**config.mk**
```make
export PLATFORM = ihp-sg13g2
export DESIGN_NAME = oam_dma
export DESIGN_NICKNAME = d
export VERILOG_FILES = /design/src/rtl/oam_dma_pkg.sv /design/src/rtl/oam_dma.sv
export SDC_FILE = /design/constraint.sdc
export NUM_CORES = 1
export LEC_CHECK = 0
export ABC_AREA = 1
export ABC_CLOCK_PERIOD_IN_PS = 1400
export BUFFER_PORTS_ARGS = -buffer_cell sg13g2_buf_2
export CORE_UTILIZATION = 50
export CTS_CLUSTER_DIAMETER = 100
export DETAILED_ROUTE_END_ITERATION = 8
export PLACE_DENSITY = 0.87
export SKIP_LAST_GASP = 1
export SYNTH_ARGS = -nofsm -noshare
export SYNTH_HDL_FRONTEND = slang
export SYNTH_SLANG_ARGS = --single-unit
```
**constraint.sdc**
```tcl
create_clock -name i_clk -period 1.4 [get_ports i_clk]
set_input_delay 0.07 -clock i_clk [delete_from_list [all_inputs] [get_ports i_clk]]
set_output_delay 0.07 -clock i_clk [all_outputs]
set_load 0.02 [all_outputs]
```
**src/rtl/oam_dma_pkg.sv**
```systemverilog
// Shared CPU/bus definitions for the OAM DMA engine: state encoding,
// default bus addresses and transfer cycle counts.
package oam_dma_pkg;

    typedef enum logic [2:0] {
        ST_IDLE,
        ST_HALT,
        ST_ALIGN,
        ST_READ,
        ST_WRITE
    } dma_state_t;

    localparam logic [15:0] C_TRIGGER_ADDR = 16'h4014;
    localparam logic [15:0] C_TARGET_ADDR  = 16'h2004;

    localparam logic [7:0]  C_FIRST_INDEX  = 8'h00;
    localparam logic [7:0]  C_LAST_INDEX   = 8'hFF;

    // Halted-cycle totals for an unstalled transfer, with and without ALIGN.
    localparam int unsigned C_XFER_BYTES        = 256;
    localparam int unsigned C_HALT_CYCLES_MIN   = 2 * C_XFER_BYTES + 1;
    localparam int unsigned C_HALT_CYCLES_ALIGN = 2 * C_XFER_BYTES + 2;

    function automatic logic owns_bus(input dma_state_t s);
        return (s == ST_ALIGN) || (s == ST_READ) || (s == ST_WRITE);
    endfunction

endpackage

```
**src/rtl/oam_dma.sv**
```systemverilog
// OAM DMA engine: halts the CPU, copies one 256-byte page to a fixed
// destination register with alternating get/put cycles.
module oam_dma
    import oam_dma_pkg::*;
#(
    parameter logic [15:0] P_TRIGGER_ADDR = C_TRIGGER_ADDR,
    parameter logic [15:0] P_TARGET_ADDR  = C_TARGET_ADDR
) (
    input  logic        i_clk,
    input  logic        i_reset_n,
    input  logic        i_cpu_rw,
    input  logic [15:0] i_cpu_address,
    input  logic [7:0]  i_cpu_data,
    input  logic [7:0]  i_data,
    output logic        o_rw,
    output logic [15:0] o_address,
    output logic [7:0]  o_data,
    output logic        o_rdy,
    output logic        o_dma_active
);

    // state    | meaning
    // ST_IDLE  | CPU owns the bus, watching for a trigger write
    // ST_HALT  | CPU halted, waiting for it to reach a read cycle
    // ST_ALIGN | dummy read to line the first READ up with a get cycle
    // ST_READ  | fetch byte {page, index} (get cycle)
    // ST_WRITE | store latched byte to the target register (put cycle)

    dma_state_t state, state_nxt;
    logic       r_odd;
    logic [7:0] page;
    logic [7:0] index;
    logic [7:0] latch;
    logic       trigger;

    assign trigger = (state == ST_IDLE) && !i_cpu_rw && (i_cpu_address == P_TRIGGER_ADDR);

    always_ff @(posedge i_clk or negedge i_reset_n) begin
        if (!i_reset_n) begin
            state <= ST_IDLE;
            r_odd <= 1'b0;
            page  <= 8'h00;
            index <= C_FIRST_INDEX;
            latch <= 8'h00;
        end else begin
            state <= state_nxt;
            r_odd <= ~r_odd;
            if (trigger) begin
                page  <= i_cpu_data;
                index <= C_FIRST_INDEX;
            end
            if (state == ST_READ) begin
                latch <= i_data;
            end
            if ((state == ST_WRITE) && (index != C_LAST_INDEX)) begin
                index <= index + 8'h01;
            end
        end
    end

    // HALT looks ahead: the cycle after this one is a get cycle when r_odd is 1 now.
    always_comb begin
        state_nxt = state;
        case (state)
            ST_IDLE:  if (trigger) state_nxt = ST_HALT;
            ST_HALT:  if (i_cpu_rw) state_nxt = r_odd ? ST_READ : ST_ALIGN;
            ST_ALIGN: state_nxt = ST_READ;
            ST_READ:  state_nxt = ST_WRITE;
            ST_WRITE: state_nxt = (index == C_LAST_INDEX) ? ST_IDLE : ST_READ;
            default:  state_nxt = ST_IDLE;
        endcase
    end

    always_comb begin
        o_rw         = i_cpu_rw;
        o_address    = i_cpu_address;
        o_data       = i_cpu_data;
        o_rdy        = (state == ST_IDLE);
        o_dma_active = owns_bus(state);
        case (state)
            ST_ALIGN: begin
                o_rw      = 1'b1;
                o_address = {page, C_FIRST_INDEX};
                o_data    = latch;
            end
            ST_READ: begin
                o_rw      = 1'b1;
                o_address = {page, index};
                o_data    = latch;
            end
            ST_WRITE: begin
                o_rw      = 1'b0;
                o_address = P_TARGET_ADDR;
                o_data    = latch;
            end
            default: ;
        endcase
    end

endmodule

```
==> impl_metrics.csv, run 1 <==
group,metric,value,unit
clocking,numCtsBuffers,5,
pwr,powerDensity,840,mW/mm²
worst_setup_path,start_kind,"flip-flop",
worst_setup_path,worstPathCellList,"inv_1 > nor2_2 > inv_2 > nor2_1 > inv_2 > o21ai_1 > buf_2",
yosys,syn_inst,207,
clocking,cts-htree-levels,2,
timing,setup_viol,0,
timing,whs,0.0635,ns
worst_setup_path,required,1.33,ns
yosys,synthFlopType,"dfrbpq_1",
drt,wire_per_inst,22.9,µm
yosys,syn_area,0.00290,mm²
worst_setup_path,crit_family,"buffers and inverters",
worst_setup_path,slowest_delay,0.21,ns
drt,wl_metal3,2430,µm
final_layout,fin_util,0.670,
timing,drv_slew,0,
final_layout,antenna_cells,0,
clocking,root_buffer,"buf_4",
drt,wl_metal2,3960,µm
final_layout,final_cell_mix,"buf_2 (61), nand2_1 (38), inv_1 (34), dfrbpq_1 (28), o21ai_1 (25)",
timing,slew_headroom,0.919,
worst_setup_path,cp_max_fo,8,
run,timing.max_cap.violations,0,
timing,min_period_over_period,0.897,
floorplanning,die_w,111,µm
clocking,clk-insertion-delay-late,0.20,ns
floorplanning,die_y,111,µm
worst_setup_path,critical_path_class,"flip-flop to primary output",
worst_setup_path,arrival,1.19,ns
global_route,grt_pass1_wl,10000,µm
place,placed_area,0.00354,mm²
drt,drtIter0Drc,101,
pwr,power.leakage,133,nW
global_route,grt_overflow_total,0,
final_layout,layout-drive-gt1-share,0.266,
place,place_ws,0.179,ns
clocking,hold_buffers,0,
place,placed_cells,281,
global_route,grt_max_degree,9,
yosys,yosys_register_bits,28,
place,dp_hpwl,5530,µm
timing,rsz0062_at_grt,"no",
drt,num_vias,1605,
drt,detail_route.first_pass.iterations,4,
floorplanning,coreArea,0.00545,mm²
floorplanning,initial_utilization,0.533,
worst_setup_path,crit_path_top_delay_cell,"dfrbpq_1",
worst_setup_path,crit_buf_inv,4,
clocking,clk_pin_slew,0.05,ns
drt,drc_errors,0,
final_layout,instances_no_fill,290,
final_layout,mostFrequentLayoutCell,"buf_2",
drt,metal4_length,246,µm
timing,tightest_slew,0.203,ns
yosys,yosysUniqueCellTypes,23,
global_route,grt_pass1_vias,1477,
place,gp_congestion,0.491,
final_layout,nFillCells,282,
worst_setup_path,endpoint_kind,"primary output",
status,status,"finished, final reports clean",
pwr,total_power,3.07,mW
clocking,cts.sinks,28,
clocking,clock_path_buffers,2,
floorplanning,dieArea,0.0124,mm²
yosys,yosysWarningCount,1,
floorplanning,rows,19,
pwr,max-vdd-ir-drop,0.00872,V
drt,vias_per_cell,5.53,
drt,ant_nets,0,
timing,clock.fmax,796,MHz
timing,finClkSkew,0.00447,ns
timing,setup_tns,0,ns
drt,routed_wl,6640,µm
timing,fin_ws,0.144,ns
timing,min_period,1.26,ns
min_path,hold_path.class,"input port to flip-flop",
final_layout,area_delta_synth_final,25.8,%
yosys,syn_nets,242,
timing,hold_violations,0,
clocking,cts_tree,"built",
global_route,grt_usage,0.0750,
timing,fanout_violations,0,
yosys,syn_area_per_cell,14.0,µm²
floorplanning,tap-cell-count,0,
final_layout,nets,327,
yosys,ys_seq_area_frac,0.473,
floorplanning,io_pins,62,
worst_setup_path,path_common_cell,"inv_2",
place,portBuffers,61,
global_route,antenna_found_initial,0,
final_layout,design_area,0.00365,mm²
==> flip-flops by register name (all words and copies together) (netlist names) <==
name   flops
latch      8
r_odd      1
state      3
index      8
page       8
==> cells in the mapped netlist (all sizes together), types with 3 or more instances <==
| cell | n | area (µm²) |
|---|---|---|
| nor2b | 3 | 27.2 |
| nand2 | 42 | 319 |
| inv | 36 | 198 |
| buf | 6 | 54.4 |
| mux2 | 8 | 145 |
| a21oi | 14 | 127 |
| nand4 | 8 | 87.1 |
| o21ai | 25 | 227 |
| dfrbpq | 28 | 1370 |
| nor2 | 20 | 152 |
| nand3 | 7 | 63.5 |
==> area by class of cell <==
| class | instances | area, µm² | share of cell area |
|---|---|---|---|
| multi-input combinational | 137 | 1280 | 0.350 |
| sequential | 28 | 1370 | 0.376 |
| timing repair buffer | 84 | 728 | 0.199 |
| inverter | 36 | 200 | 0.0547 |
| clock buffer | 5 | 72.6 | 0.0199 |
==> routing by layer <==
metal | vias up | GRT usage | share of wire
Metal3 | 47 | 0.0938 | 0.37
Metal2 | 702 | 0.223 | 0.60
Metal5 | - | 0 | 0
Metal4 | 0 | 0 | 0.037
Metal1 | 856 | - | -
==> report_power, final <==
part / internal, mW / switching, mW
clock: 0.132 / 0.158
combinational: 0.499 / 0.751
sequential: 1.41 / 0.121
total: 2.04 / 1.03
==> worst paths after layout <==
path                       startpoint            to  slack [ns]  cells after the start
min in group asynchronous   i_reset_n      latch[7]        0.10                      1
setup / recovery             state[1]  o_address[5]        0.14                      7
hold / removal              i_data[1]      latch[1]        0.06                      2
max in group asynchronous   i_reset_n      index[7]        0.87                      3
hold reg to reg                 r_odd         r_odd        0.25                      1
setup reg to reg             index[1]      index[1]        0.16                      7
==> cells by family (layout without fill, tap and decap cells) <==
family | Yosys count | in the layout | share of synthesized area
simple gates | 85 | 85 | 0.246
flops | 28 | 28 | 0.473
compound gates | 41 | 41 | 0.129
buf+inv | 42 | 125 | 0.0869
mux | 8 | 8 | 0.0500
xor+xnor | 3 | 3 | 0.0150
==> what timing repair did <==
action	CTS	global route
setup buffers	0	4
resized for setup	0	1
endpoints found under the setup margin	0	17
(Power assumes the default switching activity.)
==> run 2: changes to the inputs <==
Settings changed: CORE_UTILIZATION 50 to 45, PLACE_DENSITY 0.87 to 0.8.
==> run 2 against run 1 <==
  * Final cell count down 2.1%
  * Clock power increased by 3%
  * Sequential share of layout area increased by 0.45 points
  * Combinational power is essentially flat
  * Global-route usage down 0.75 points
  * Highest routed layer unchanged
==> impl_metrics.csv, run 2 (synthesized netlist as in run 1, its figures left out) <==
group,metric,value,unit
worst_setup_path,arrival,1.25,ns
status,status,"finished, final reports clean",
place,placed_cells,277,
final_layout,area_delta_synth_final,24.3,%
worst_setup_path,crit_path_top_delay_cell,"dfrbpq_1",
place,dp_hpwl,5270,µm
worst_setup_path,endpoint_kind,"primary output",
floorplanning,die_y,115,µm
final_layout,nets,321,
worst_setup_path,slowest_delay,0.21,ns
min_path,hold_path.class,"input port to flip-flop",
pwr,powerDensity,850,mW/mm²
final_layout,top_regs,"index x8, latch x8, page x8",
drt,drtIter0Drc,105,
timing,slew_headroom,0.904,
drt,drc_errors,0,
final_layout,instances_no_fill,284,
drt,detail_route.first_pass.iterations,5,
worst_setup_path,worstPathCellList,"inv_1 > nor2_2 > inv_4 > nor2_1 > inv_2 > o21ai_1 > buf_2",
worst_setup_path,crit_family,"buffers and inverters",
worst_setup_path,required,1.33,ns
drt,metal4_length,149,µm
clocking,hold_buffers,0,
final_layout,mostFrequentLayoutCell,"buf_2",
drt,ant_nets,0,
timing,tightest_slew,0.241,ns
worst_setup_path,cp_max_fo,8,
floorplanning,tap-cell-count,0,
worst_setup_path,critical_path_class,"flip-flop to primary output",
global_route,grt_usage,0.0675,
floorplanning,coreArea,0.00602,mm²
floorplanning,io_pins,62,
place,portBuffers,61,
floorplanning,initial_utilization,0.482,
global_route,grt_max_degree,9,
floorplanning,die_w,115,µm
place,placed_area,0.00351,mm²
global_route,grt_pass1_wl,10000,µm
drt,vias_per_cell,5.51,
clocking,clk_pin_slew,0.05,ns
run,timing.max_cap.violations,0,
clocking,cts.sinks,28,
timing,clock.fmax,757,MHz
floorplanning,dieArea,0.0133,mm²
global_route,grt_overflow_total,0,
timing,finClkSkew,0.00644,ns
pwr,power.leakage,166,nW
drt,wire_per_inst,22.7,µm
drt,wl_metal2,3660,µm
final_layout,antenna_cells,0,
timing,setup_viol,0,
floorplanning,rows,20,
drt,routed_wl,6460,µm
clocking,numCtsBuffers,5,
clocking,clk-insertion-delay-late,0.20,ns
clocking,root_buffer,"buf_4",
worst_setup_path,start_kind,"flip-flop",
pwr,max-vdd-ir-drop,0.00640,V
timing,min_period,1.32,ns
place,gp_congestion,0.526,
clocking,cts-htree-levels,2,
timing,min_period_over_period,0.944,
clocking,clock_path_buffers,2,
clocking,cts_tree,"built",
global_route,grt_pass1_vias,1560,
global_route,antenna_found_initial,0,
timing,drv_slew,0,
worst_setup_path,crit_buf_inv,4,
timing,hold_violations,0,
final_layout,layout-drive-gt1-share,0.275,
final_layout,design_area,0.00361,mm²
final_layout,final_cell_mix,"buf_2 (63), nand2_1 (38), inv_1 (34), dfrbpq_1 (28), o21ai_1 (25)",
drt,wl_metal3,2640,µm
drt,num_vias,1566,
timing,fanout_violations,0,
==> run 2: cell types whose count changed in the layout (fill, tap and decap cells not counted) <==
| cell | change |
|---|---|
| buf_4 | -1 |
| inv_4 | +1 |
| buf_2 | +2 |
| buf_1 | -7 |
| inv_2 | -1 |
==> run 2: tightest hold or removal path, cell delays in order <==
cell and delay [ns]:
buf_2 0.06, inv_1 0.04, o21ai_1 0.06
==> run 2: final timing paths <==
kind / start / endpoint / slack, ns / depth (start not counted)
worst max-delay path: state[1] / o_address[2] / 0.08 / 7
min in group asynchronous: i_reset_n / page[5] / 0.13 / 1
worst min-delay path: i_cpu_data[2] / page[2] / 0.06 / 3
max in group asynchronous: i_reset_n / page[7] / 0.87 / 3
worst max register to register: index[2] / index[2] / 0.20 / 7
worst min register to register: r_odd / r_odd / 0.27 / 1
==> run 2: per-stage QoR <==
| step | total power, mW | setup TNS [ns] | util | worst slack, ns | hold WS, ns |
|---|---|---|---|---|---|
| after floorplan | 2.29 | 0 | - | 0.399 | 0.167 |
| after global placement | 2.73 | 0 | 0.583 | 0.248 | 0.245 |
| after detailed placement | 2.77 | 0 | 0.583 | 0.234 | 0.261 |
| after CTS | 3.06 | 0 | 0.595 | 0.0422 | 0.0515 |
| after global routing | 3.25 | -0.0780 | 0.598 | -0.0404 | 0.0379 |
| final | 3.06 | 0 | 0.598 | 0.0791 | 0.0596 |
==> run 2: area by class of cell <==
class                           instances  area (µm²)
Inverter                               36         203
Clock buffer                            5        72.6
Fill cell                             348        2420
Sequential cell                        28        1370
Multi-Input combinational cell        137        1280
Timing Repair Buffer                   78         680
==> run 2: power by group <==
group	internal [mW]	total [mW]	switching [mW]
logic	0.494	1.25	0.753
registers	1.40	1.52	0.113
clock network	0.132	0.299	0.166
total	2.03	3.06	1.03
==> run 2: timing repair <==
action                     CTS  global route
setup buffers                0             2
resized for setup            0             2
setup endpoints to repair    0            17
==> run 2: metal layers <==
metal,global-route usage,part of all wire,vias up
Metal1,-,-,846
Metal2,0.187,0.57,689
Metal3,0.0956,0.41,31
Metal4,0,0.023,0
Metal5,0,0,-
